## config.mk

```make
export PLATFORM = asap7
export DESIGN_NAME = clk_div_gen
export DESIGN_NICKNAME = d
export VERILOG_FILES = /design/src/rtl/clk_div_pkg.sv /design/src/rtl/clk_div_phase.sv /design/src/rtl/clk_div_gen.sv
export SDC_FILE = /design/constraint.sdc
export NUM_CORES = 1
export LEC_CHECK = 0
export BUFFER_PORTS_ARGS = -buffer_cell BUFx4_ASAP7_75t_R
export CORE_UTILIZATION = 45
export CORNER = TC
export DETAILED_ROUTE_END_ITERATION = 6
export PLACE_DENSITY_LB_ADDON = 0.08
export SYNTH_ARGS = -nofsm -noshare
export SYNTH_HDL_FRONTEND = slang
export SYNTH_SLANG_ARGS = --single-unit
```

## constraint.sdc

```tcl
# times in ps, capacitances in fF
create_clock -name clk -period 440 [get_ports clk]
set_input_delay 0 -clock clk [delete_from_list [all_inputs] [get_ports clk]]
set_output_delay 0 -clock clk [all_outputs]
set_load 0.5 [all_outputs]
```

## src/rtl/clk_div_pkg.sv

```systemverilog
// Shared types and helpers for the programmable clock divider.
package clk_div_pkg;

  typedef enum logic [1:0] {
    STOP = 2'd0,
    LOCK = 2'd1,
    RUN  = 2'd2,
    PEND = 2'd3
  } clk_div_state_e;

  localparam int unsigned CLK_DIV_MIN = 2;

  // Number of high cycles per period: ceil(n/2), so odd ratios lean high.
  function automatic int unsigned clk_div_high(input int unsigned n);
    return n - (n >> 1);
  endfunction

endpackage

```

## src/rtl/clk_div_phase.sv

```systemverilog
// Phase counter with registered divided clock and rising-edge tick.
module clk_div_phase
  import clk_div_pkg::*;
#(
  parameter int unsigned CNT_W = 8
) (
  input  logic             clk,
  input  logic             rst,
  input  logic             i_run,
  input  logic             i_start,
  input  logic             i_clear,
  input  logic [CNT_W-1:0] i_div,
  output logic             o_clk_out,
  output logic             o_tick,
  output logic             o_last_c
);

  logic [CNT_W-1:0] r_cnt;
  logic             r_clk_out;
  logic             r_tick;
  logic [CNT_W-1:0] w_cnt_nxt;
  logic [CNT_W-1:0] w_high;

  assign w_high    = CNT_W'(clk_div_high(32'(i_div)));
  assign o_last_c  = (r_cnt == (i_div - CNT_W'(1)));
  assign w_cnt_nxt = o_last_c ? '0 : (r_cnt + CNT_W'(1));

  // Outputs are derived from the phase the counter is about to enter.
  always_ff @(posedge clk) begin
    if (rst || i_clear) begin
      r_cnt     <= '0;
      r_clk_out <= 1'b0;
      r_tick    <= 1'b0;
    end else if (i_start) begin
      r_cnt     <= '0;
      r_clk_out <= 1'b1;
      r_tick    <= 1'b1;
    end else if (i_run) begin
      r_cnt     <= w_cnt_nxt;
      r_clk_out <= (w_cnt_nxt < w_high);
      r_tick    <= (w_cnt_nxt == '0);
    end
  end

  assign o_clk_out = r_clk_out;
  assign o_tick    = r_tick;

endmodule

```

## src/rtl/clk_div_gen.sv

```systemverilog
// Clock-enable / divided-clock generator with glitch-free run-time ratio switching.
module clk_div_gen
  import clk_div_pkg::*;
#(
  parameter int unsigned CNT_W       = 8,
  parameter int unsigned DEFAULT_DIV = 2,
  parameter int unsigned LOCK_CYCLES = 4
) (
  input  logic             clk,
  input  logic             rst,
  input  logic             en,
  input  logic             div_req,
  input  logic [CNT_W-1:0] div_val,
  output logic             div_ack,
  output logic             div_err,
  output logic             clk_out,
  output logic             tick,
  output logic             locked,
  output logic [CNT_W-1:0] div_cur
);

  localparam int unsigned WRAP_W = $clog2(LOCK_CYCLES + 1);

  clk_div_state_e   r_state;
  clk_div_state_e   w_state_nxt;
  logic [CNT_W-1:0] r_div_cur;
  logic [CNT_W-1:0] r_pend_val;
  logic             r_div_ack;
  logic             r_div_err;
  logic             r_locked;
  logic [WRAP_W-1:0] r_wraps;

  logic             w_last;
  logic             w_req_ok;
  logic             w_req_bad;
  logic             w_req_good;
  logic             w_lock_done;

  logic             w_run;
  logic             w_start;
  logic             w_clear;
  logic             w_ack_nxt;
  logic             w_err_nxt;
  logic [CNT_W-1:0] w_div_nxt;
  logic             w_latch_pend;
  logic             w_locked_nxt;
  logic [WRAP_W-1:0] w_wraps_nxt;

  // A request still visible in the cycle right after an ack is the old one.
  assign w_req_ok    = div_req && !r_div_ack;
  assign w_req_bad   = w_req_ok && (div_val < CNT_W'(CLK_DIV_MIN));
  assign w_req_good  = w_req_ok && !w_req_bad;
  assign w_lock_done = w_last && (r_wraps == WRAP_W'(LOCK_CYCLES - 1));

  always_ff @(posedge clk) begin
    if (rst) begin
      r_state <= STOP;
    end else begin
      r_state <= w_state_nxt;
    end
  end

  always_comb begin
    w_state_nxt = r_state;
    case (r_state)
      STOP: begin
        if (en) w_state_nxt = LOCK;
      end
      LOCK: begin
        if (w_req_good)           w_state_nxt = PEND;
        else if (w_last && !en)   w_state_nxt = STOP;
        else if (w_lock_done)     w_state_nxt = RUN;
      end
      RUN: begin
        if (w_req_good)           w_state_nxt = PEND;
        else if (w_last && !en)   w_state_nxt = STOP;
      end
      PEND: begin
        if (w_last) w_state_nxt = en ? LOCK : STOP;
      end
      default: w_state_nxt = STOP;
    endcase
  end

  // Phase controls and next values of the registered status outputs.
  always_comb begin
    w_run        = 1'b0;
    w_start      = 1'b0;
    w_clear      = 1'b0;
    w_ack_nxt    = 1'b0;
    w_err_nxt    = 1'b0;
    w_div_nxt    = r_div_cur;
    w_latch_pend = 1'b0;
    w_locked_nxt = r_locked;
    w_wraps_nxt  = r_wraps;
    case (r_state)
      STOP: begin
        if (w_req_ok) begin
          w_ack_nxt = 1'b1;
          w_err_nxt = w_req_bad;
          if (w_req_good) w_div_nxt = div_val;
        end
        if (en) begin
          w_start     = 1'b1;
          w_wraps_nxt = '0;
        end
      end
      LOCK, RUN: begin
        w_run        = 1'b1;
        w_ack_nxt    = w_req_bad;
        w_err_nxt    = w_req_bad;
        w_latch_pend = w_req_good;
        if (!w_req_good && w_last) begin
          if (!en) begin
            w_clear      = 1'b1;
            w_locked_nxt = 1'b0;
          end else if (r_state == LOCK) begin
            if (w_lock_done) w_locked_nxt = 1'b1;
            else             w_wraps_nxt  = r_wraps + WRAP_W'(1);
          end
        end
      end
      PEND: begin
        w_run = 1'b1;
        if (w_last) begin
          w_div_nxt    = r_pend_val;
          w_ack_nxt    = 1'b1;
          w_locked_nxt = 1'b0;
          w_wraps_nxt  = '0;
          w_clear      = !en;
        end
      end
      default: w_clear = 1'b1;
    endcase
  end

  always_ff @(posedge clk) begin
    if (rst) begin
      r_div_cur  <= CNT_W'(DEFAULT_DIV);
      r_pend_val <= '0;
      r_div_ack  <= 1'b0;
      r_div_err  <= 1'b0;
      r_locked   <= 1'b0;
      r_wraps    <= '0;
    end else begin
      r_div_cur  <= w_div_nxt;
      if (w_latch_pend) r_pend_val <= div_val;
      r_div_ack  <= w_ack_nxt;
      r_div_err  <= w_err_nxt;
      r_locked   <= w_locked_nxt;
      r_wraps    <= w_wraps_nxt;
    end
  end

  clk_div_phase #(
    .CNT_W (CNT_W)
  ) u_phase (
    .clk       (clk),
    .rst       (rst),
    .i_run     (w_run),
    .i_start   (w_start),
    .i_clear   (w_clear),
    .i_div     (r_div_cur),
    .o_clk_out (clk_out),
    .o_tick    (tick),
    .o_last_c  (w_last)
  );

  assign div_ack = r_div_ack;
  assign div_err = r_div_err;
  assign locked  = r_locked;
  assign div_cur = r_div_cur;

endmodule

```

==> results.yml, run 1 <==
clocking:
  h-tree-depth: 2
  cts_sinks: 34
  cts_resized: 0
  cts-buffers-inserted: 5
  cts_buffer_depth: 2
  clk_pin_slew_ps: 35
  cts-root-buf: "BUFx2"
  cts_tree: "done"
  clk_latency_ps: 53
place:
  place_area_um2: 41.4
  place_ws_ps: 35.7
  place_congestion: 0.557
  dp_hpwl_um: 570
  io_buffers: 24
sta:
  final_max_slew_viol_count: 0
  tns_ps: 0
  worstMarginPinSlew_ps: 151
  relSlewSlack: 0.527
  final-setup-viol-count: 0
  rsz0062_at_grt: "false"
  fin_ws_ps: 25.6
  fmax_mhz: 2410
  fin_hold_ws_ps: 7.11
  finalCriticalPeriod_ps: 414
  finalHoldViolCount: 0
  fin_skew_ps: 5.19
  min_period_over_period: 0.942
global_routing:
  grt_usage: 0.0779
  grt_pass1_vias: 2743
  grt_max_degree: 21
  grt_pass1_wl_um: 1270
  grt_overflow: 0
min_path:
  hold_start: "div_req"
  hold_end: "div_err"
  whs_path_depth: 4
  hold_class: "input port to flop"
power_and_ir_drop:
  pwr_density_cell_nw_per_um2: 10800
  clock_power_share: 0.118
  power_switching_share: 0.399
  power.internal_mw: 0.285
  vdd_drop_max_v: 0.00245
  p_seq_frac: 0.326
  p_sw_mw: 0.189
  p_comb_frac: 0.556
  power_leakage_nw: 41.1
critical_path:
  r2r_start: "div_cur[1]"
  crit_type: "flop to flop"
  r2r_cells: 9
  slowest_stage: "DFFHQNx1"
  crit_chain: "AND4x2, AOI221x1, OR3x2, AND2x4, AND2x4, AND2x2, AO21x1, AOI21x1, OA21x2"
  cp_common_cell: "AND2x4"
  crit_path_max_fanout: 12
  reg2reg_to: "u_phase.r_cnt[5]"
  required_ps: 481
  worst-r2r-setup-slack_ps: 26
  crit_path_end_kind: "flop"
  slowest_delay_ps: 95
  crit_arrival_ps: 455
  critPathLaunchType: "flop"
yosys:
  netlist_top_cells_area: "DFFHQNx1 (26%), NAND2x1 (7.3%), OA211x2 (6.4%), XNOR2x2 (6.2%), AND2x2 (4.3%)"
  synth_seq_cells: 34
  synthFlopType: "DFFHQNx1"
  syn_avg_cell_area_um2: 0.123
  synth_cells: 314
  synth_cell_type_count: 42
  syn_area_um2: 38.6
  syn_nets: 326
  ys_seq_area_frac: 0.257
  yosysTopAreaCellShare: 0.257
  ys_async_sr_fraction: 0
  yosys.area.top_type: "DFFHQNx1"
  yosysWarnings: 1
route:
  wl_per_cell_um: 1.83
  wl_um: 772
  first_iter_violations: 55
  dr.pass1.iters: 2
  drc: 0
  vias: 2920
  via_per_inst: 6.92
  ant_nets: 0
die:
  rows: 33
  start_util: 0.471
  boundaryPins: 25
  dieHeight_um: 11.3
  die_w_um: 11.3
  core_area_um2: 81.8
  dieArea_um2: 127
final_layout:
  layout-drive-gt1-share: 0.449
  syn_to_final_growth_pct: 13.5
  diodes: 0
  fin_area_um2: 43.8
  fin_nets: 367
  final_util: 0.535
  nFillCells: 469
  final_common_cell: "DFFHQNx1"
  layout_common_cells: "DFFHQNx1 (34), NAND2x1 (32), INVx1 (28), BUFx2 (28), BUFx4 (24)"
status:
  status: "finished clean"
run:
  cap_viol_max_count: 0
## state kept, by name, summed over array words and instances (netlist names)
name               cells
div_ack                1
div_cur                8
div_err                1
locked                 1
r_pend_val             8
r_state                2
r_wraps                3
u_phase.o_clk_out      1
u_phase.o_tick         1
u_phase.r_cnt          8
## layout make-up
type / instances / area, um^2 / share of cell area
Multi-Input combinational cell: 231 / 25.2 / 0.576
Clock buffer: 8 / 0.714 / 0.0163
Tap cell: 66 / 1.92 / 0.0440
Inverter: 30 / 1.34 / 0.0307
Timing Repair Buffer: 53 / 4.65 / 0.106
Sequential cell: 34 / 9.91 / 0.227
## synthesized netlist by cell type (7+ instances only)
master	count
OA21x2	16
OAI21x1	9
AND3x1	13
INVx1	28
DFFHQNx1	34
BUFx6f	7
AO21x1	19
BUFx2	7
AND2x2	19
OA211x2	21
OR3x1	10
NOR2x1	17
NAND2x1	32
XNOR2x2	15
## worst max-delay path by stage
stage	startpoint	endpoint	slack, ps
after floorplan	u_phase.r_cnt[1]	u_phase.o_clk_out	70
after global placement	div_cur[1]	u_phase.r_cnt[5]	39
after detailed placement	div_cur[1]	u_phase.r_cnt[5]	36
after CTS	div_cur[1]	u_phase.r_cnt[5]	30
after global routing	div_cur[1]	u_phase.r_cnt[6]	15
final	div_cur[1]	u_phase.r_cnt[5]	26
## through the flow
stage	instances	total power, mW
after floorplan	314	0.391
final	422	0.475
after detailed placement	391	0.418
after CTS	422	0.475
after global routing	422	0.493
after global placement	391	0.418
## cells by family after synthesis
logic type / after synthesis / synth area share
simple gates: 120 / 0.295
xor+xnor: 19 / 0.0790
flops: 34 / 0.257
buf+inv: 49 / 0.0889
fa+ha+maj: 1 / 0.00340
compound gates: 91 / 0.276
## power groups by stage
stage          clock network (mW)  logic, mW  registers [mW]
2_1_floorplan                   0      0.246           0.146
5_1_grt                    0.0599      0.277           0.157
3_3_place_gp                    0      0.259           0.159
6_report                   0.0562      0.264           0.155
3_5_place_dp                    0      0.259           0.159
4_1_cts                    0.0569      0.264           0.155
## what timing repair did
action                                 CTS  global route
setup buffers                            0             0
endpoints found under the hold margin   17             0
hold buffers                            23             0
## critical path: cells and delay by family, from the launching register on
| family | cells | cell delay, ps |
|---|---|---|
| flip-flops | 1 | 95 |
| AO/OA/AOI/OAI | 4 | 114 |
| AND/OR/NAND/NOR | 5 | 186 |
## routing by layer
| metal | track usage | wire (um) |
|---|---|---|
| M2 | 0.181 | 331 |
| M3 | 0.156 | 376 |
| M6 | 0 | 0 |
| M4 | 0.0178 | 41 |
| M5 | 0.0225 | 23 |
| M7 | 0 | 0 |
Note: power is estimated with default switching activity, not from simulation.
==> inputs of run 2 (changes only) <==
- CORE_ASPECT_RATIO: not set -> 0.9
- SYNTH_HIERARCHICAL: not set -> 1
- SYNTH_MINIMUM_KEEP_SIZE: not set -> 0
- clock period: 440 -> 350 ps (I/O delays scaled with it)
==> run 2 against run 1 <==
The run now ends with setup timing unresolved. Hold slack got worse by 4.0 ps. Clock power grew 110%. Clock skew increased by 0.28 ps. Via count grew 1.1%. Non-clock buffer count increased by 46. Combinational power is 74% higher. Global-route usage is 0.43 points lower. Fmax grew 3.9%.
==> results.yml, run 2 <==
clocking:
  clk_pin_slew_ps: 39
  cts-buffers-inserted: 5
  cts_sinks: 34
  h-tree-depth: 2
  clk_latency_ps: 54
  cts_buffer_depth: 2
  cts_tree: "done"
  cts-root-buf: "BUFx2"
die:
  die_w_um: 11.7
  dieHeight_um: 10.7
  start_util: 0.472
  dieArea_um2: 125
  boundaryPins: 25
  rows: 31
  core_area_um2: 80.5
final_layout:
  fin_nets: 408
  layout_common_cells: "BUFx3 (46), DFFHQNx1 (34), INVx1 (32), BUFx2 (28), NAND2x1 (25)"
  diodes: 0
  final_cell_count_no_fill: 459
  fin_area_um2: 48.6
  final_common_cell: "BUFx3"
  layout-drive-gt1-share: 0.549
  syn_to_final_growth_pct: 27.9
critical_path:
  worst-r2r-setup-slack_ps: -49
  crit_arrival_ps: 452
  crit_path_end_kind: "flop"
  required_ps: 403
  critPathLaunchType: "flop"
  crit_chain: "INVx1, BUFx3, OR3x1, XNOR2x2, OA21x2, AND5x2, NAND2x2, INVx5, NOR2x1, AO21x1, OR4x1, AO21x1, AO32x1"
  r2r_start: "div_cur[0]"
  crit_path_max_fanout: 9
  startpoint: "div_cur[0]"
  slowest_delay_ps: 61
  cp_common_cell: "AO21x1"
  crit_type: "flop to flop"
  slowest_stage: "DFFHQNx1"
sta:
  relSlewSlack: 0.573
  fmax_mhz: 2510
  rsz0062_at_grt: "true"
  worstMarginPinSlew_ps: 137
  final_max_slew_viol_count: 0
  min_period_over_period: 1.14
  fin_skew_ps: 5.47
  finalCriticalPeriod_ps: 399
  finalHoldViolCount: 0
  fin_ws_ps: -48.8
  final-setup-viol-count: 24
place:
  dp_hpwl_um: 538
  place_area_um2: 44.8
  place_congestion: 0.576
  io_buffers: 24
  place_ws_ps: -47.3
  dp_cells: 421
power_and_ir_drop:
  power_leakage_nw: 50.8
  vdd_drop_max_v: 0.00489
  pwr_density_cell_nw_per_um2: 15800
yosys:
  yosysWarnings: 33
  ys_top_cells_by_count: "DFFHQNx1 (34), INVx1 (33), NAND2x1 (25), NOR2x1 (25)"
  syn_avg_cell_area_um2: 0.124
  synth_seq_cells: 34
  syn_area_um2: 38.0
  syn_nets: 319
  yosysTopAreaCellShare: 0.261
  yosysMostFrequentCell: "DFFHQNx1"
  synth_cells: 307
  ys_async_sr_fraction: 0
  synth_cell_type_count: 39
  netlist_top_cells_area: "DFFHQNx1 (26%), OA211x2 (7.1%), XNOR2x2 (6.8%), OA21x2 (6.2%), NAND2x1 (5.8%)"
  synthFlopType: "DFFHQNx1"
  ys_seq_area_frac: 0.261
  yosys.area.top_type: "DFFHQNx1"
global_routing:
  grt_pass1_wl_um: 1200
  grt_max_degree: 22
  grt_usage: 0.0736
  grt_overflow: 0
  grt_pass1_vias: 2751
route:
  via_per_inst: 6.43
  wl_um: 725
  dr.pass1.iters: 3
  ant_nets: 0
  wl_per_cell_um: 1.58
  first_iter_violations: 50
  vias: 2953
  drc: 0
min_path:
  hold_class: "input port to flop"
  hold_start: "rst"
status:
  status: "finished with violations"
  violations: "setup timing"
run:
  cap_viol_max_count: 0
run 2: worst max-delay path, delay by kind of cell (launching register included):
family          cells  cell delay (ps)
simple gates        5              147
compound gates      4              103
flops               1               61
buf+inv             3               54
xor+xnor            1               30
run 2: where the power goes:
group	total, mW	leakage (nW)	switching (mW)	internal (mW)
registers	0.189	7.56	0.0230	0.166
logic	0.460	41.4	0.209	0.251
clock network	0.117	1.85	0.0446	0.0722
total	0.766	50.8	0.276	0.489
run 2: cells by family (layout without fill, tap and decap cells):
kind of cell	Yosys count	in the layout	synth area share
xor+xnor	28	28	0.119
compound gates	80	80	0.241
simple gates	110	110	0.278
fa+ha+maj	3	3	0.0104
buf+inv	52	142	0.0909
flops	34	34	0.261
run 2: cell type report:
class                      instances  area [um^2]
sequential                        34         9.91
tap                               62         1.81
clock inverter                     1       0.0729
inverter                          35         1.66
multi-input combinational        221         24.9
clock buffer                       7         1.24
timing repair buffer              99         9.03
fill                             466         31.8
run 2: path summary, 6_finish.rpt:
kind	end	cells past startpoint
setup / recovery	r_wraps[1]	13
hold / removal	locked	4
setup reg to reg	r_wraps[1]	13
hold reg to reg	locked	1
run 2: per-stage QoR:
stage | setup TNS [ps] | hold WS [ps] | power (mW) | utilization
global route | -1030 | -0.735 | 0.793 | 0.604
detailed placement | -758 | 28.7 | 0.633 | 0.556
finish | -747 | 3.10 | 0.766 | 0.604
floorplan | -1257 | -3.53 | 0.548 | -
global placement | -726 | 29.0 | 0.634 | 0.556
CTS | -873 | -37.2 | 0.755 | 0.592
run 2: metal layers:
layer	vias to the layer above	share of wire	global-route usage	wire length (um)
M1	1229	-	-	-
M2	1578	0.46	0.176	331
M3	126	0.46	0.141	333
M4	20	0.055	0.0187	40
M5	0	0.026	0.0202	19
M6	0	0	0	0
M7	-	0	0	0
run 2: timing repair:
action,CTS,global route
resized for setup,2,5
hold buffers,19,4
pin swaps,4,7
endpoints found under the setup margin,24,25
endpoints found under the hold margin,17,4
setup buffers,1,6
==> inputs of run 3 (changes only) <==
- CELL_PAD_IN_SITES_DETAIL_PLACEMENT: not set -> 1
- CELL_PAD_IN_SITES_GLOBAL_PLACEMENT: not set -> 2
- CORE_UTILIZATION: 45 -> 36
==> run 3 against run 2 <==
The flow still finishes with violations (setup timing). Wire length grew 14%. Sequential power grew 2%. Clock power shrank 37%. Critical path type unchanged. Via count shrank 0.41%. Hold slack lost 0.33 ps. Clock skew shrank 2.2 ps.
==> results.yml, run 3 (synthesis gave the netlist of run 2 again) <==
final_layout:
  final_common_cell: "BUFx3"
  syn_to_final_growth_pct: 27.6
  diodes: 0
  layout-drive-gt1-share: 0.548
  final_util: 0.475
  fin_nets: 410
  layout_common_cells: "BUFx3 (48), DFFHQNx1 (34), INVx1 (32), BUFx4 (29), NAND2x1 (25)"
sta:
  fmax_mhz: 2530
  final_max_slew_viol_count: 0
  final-setup-viol-count: 24
  finalHoldViolCount: 0
  min_period_over_period: 1.13
  fin_skew_ps: 3.29
  worstMarginPinSlew_ps: 136
  relSlewSlack: 0.576
  rsz0062_at_grt: "true"
  finalCriticalPeriod_ps: 396
  fin_hold_ws_ps: 2.77
  fin_ws_ps: -45.6
die:
  rows: 35
  boundaryPins: 25
  start_util: 0.372
  dieArea_um2: 151
  die_w_um: 12.8
  dieHeight_um: 11.7
  core_area_um2: 102
min_path:
  hold_start: "div_req"
  hold_end: "div_err"
  hold_class: "input port to flop"
  whs_path_depth: 4
route:
  ant_nets: 0
  via_per_inst: 6.28
  wl_um: 824
  drc: 0
  first_iter_violations: 38
  wl_per_cell_um: 1.76
  vias: 2941
  dr.pass1.iters: 3
critical_path:
  required_ps: 404
  crit_path_end_kind: "flop"
  reg2reg_to: "r_wraps[1]"
  crit_type: "flop to flop"
  critPathLaunchType: "flop"
  startpoint: "div_cur[3]"
  worst-r2r-setup-slack_ps: -46
  r2r_cells: 12
  r2r_start: "div_cur[3]"
  crit_arrival_ps: 449
  crit_path_max_fanout: 7
place:
  dp_hpwl_um: 603
  place_ws_ps: -47.1
  place_congestion: 0.528
  io_buffers: 24
clocking:
  h-tree-depth: 2
  cts_sinks: 34
  clk_latency_ps: 56
  cts_buffer_depth: 2
  cts-buffers-inserted: 5
  clk_pin_slew_ps: 23
  cts_tree: "done"
  cts-root-buf: "BUFx4"
global_routing:
  grt_pass1_vias: 2891
  grt_usage: 0.0700
  grt_overflow: 0
  grt_pass1_wl_um: 1350
  grt_max_degree: 22
power_and_ir_drop:
  power_switching_share: 0.380
  p_total_mw: 0.730
  pwr_density_cell_nw_per_um2: 15100
  p_sw_mw: 0.277
  p_comb_frac: 0.635
  power_leakage_nw: 50.2
  clock_power_share: 0.101
  p_seq_frac: 0.264
  power.internal_mw: 0.453
  vdd_drop_max_v: 0.00445
status:
  status: "finished with violations"
  violations: "setup timing"
run:
  cap_viol_max_count: 0
==> run 3: changes by cell type in the layout (fill, tap and decap cells not counted) <==
| cell | delta |
|---|---|
| BUFx3 | +2 |
| BUFx4f | +2 |
| AO22x1 | +1 |
| BUFx4 | +5 |
| BUFx2 | -7 |
| BUFx24 | -2 |
==> run 3: per-layer routing <==
layer,up-vias,wire [um],GRT usage
M7,-,0,0
M6,0,0,0
M5,0,15,0.0155
M4,18,42,0.0224
M3,79,390,0.136
M2,1609,376,0.166
M1,1235,-,-
==> run 3: stage by stage <==
stage / TNS, ps / instance area [um^2] / instances
after floorplan: -1257 / 38.3 / 307
after global placement: -432 / 45.3 / 432
after detailed placement: -528 / 45.3 / 432
after CTS: -588 / 48.1 / 465
after global routing: -1000 / 48.5 / 468
final: -685 / 48.5 / 468
==> run 3: worst max-delay path by stage <==
stage	end	depth (start not counted)
final	r_wraps[1]	12
after detailed placement	r_state[1]	12
after CTS	r_wraps[1]	12
after global placement	r_state[1]	12
after floorplan	r_state[1]	13
after global routing	r_wraps[1]	12
==> run 3: power by group through the flow <==
stage	registers, mW	logic, mW	clock network, mW
after global routing	0.195	0.487	0.0797
after global placement	0.199	0.440	0
after detailed placement	0.198	0.442	0
after CTS	0.193	0.460	0.0760
after floorplan	0.193	0.355	0
final	0.193	0.463	0.0741
==> run 3: repair_timing <==
item / in CTS / in global routing
setup buffers: 5 / 3
pin swaps: 4 / 3
hold endpoints to repair: 14 / 0
hold buffers: 21 / 0
gates cloned: 1 / 0
resized for setup: 4 / 4
setup endpoints to repair: 24 / 24
==> run 3: layout make-up <==
type | count | area (um^2)
Fill cell | 705 | 53.6
Multi-Input combinational cell | 222 | 25.0
Sequential cell | 34 | 9.91
Timing Repair Buffer | 100 | 9.17
Tap cell | 70 | 2.04
Inverter | 35 | 1.66
Clock buffer | 6 | 0.627
Clock inverter | 1 | 0.0729
==> run 3: worst max-delay path: stages (launching register included) <==
cell and delay (ps):
DFFHQNx1 57, INVx1 14, OR4x1 48, OR3x1 36
XNOR2x2 31, AND5x2 35, NAND2x2 15, INVx5 14
NOR2x1 11, AO21x1 23, OR4x1 49, AO21x1 30
AO32x1 28
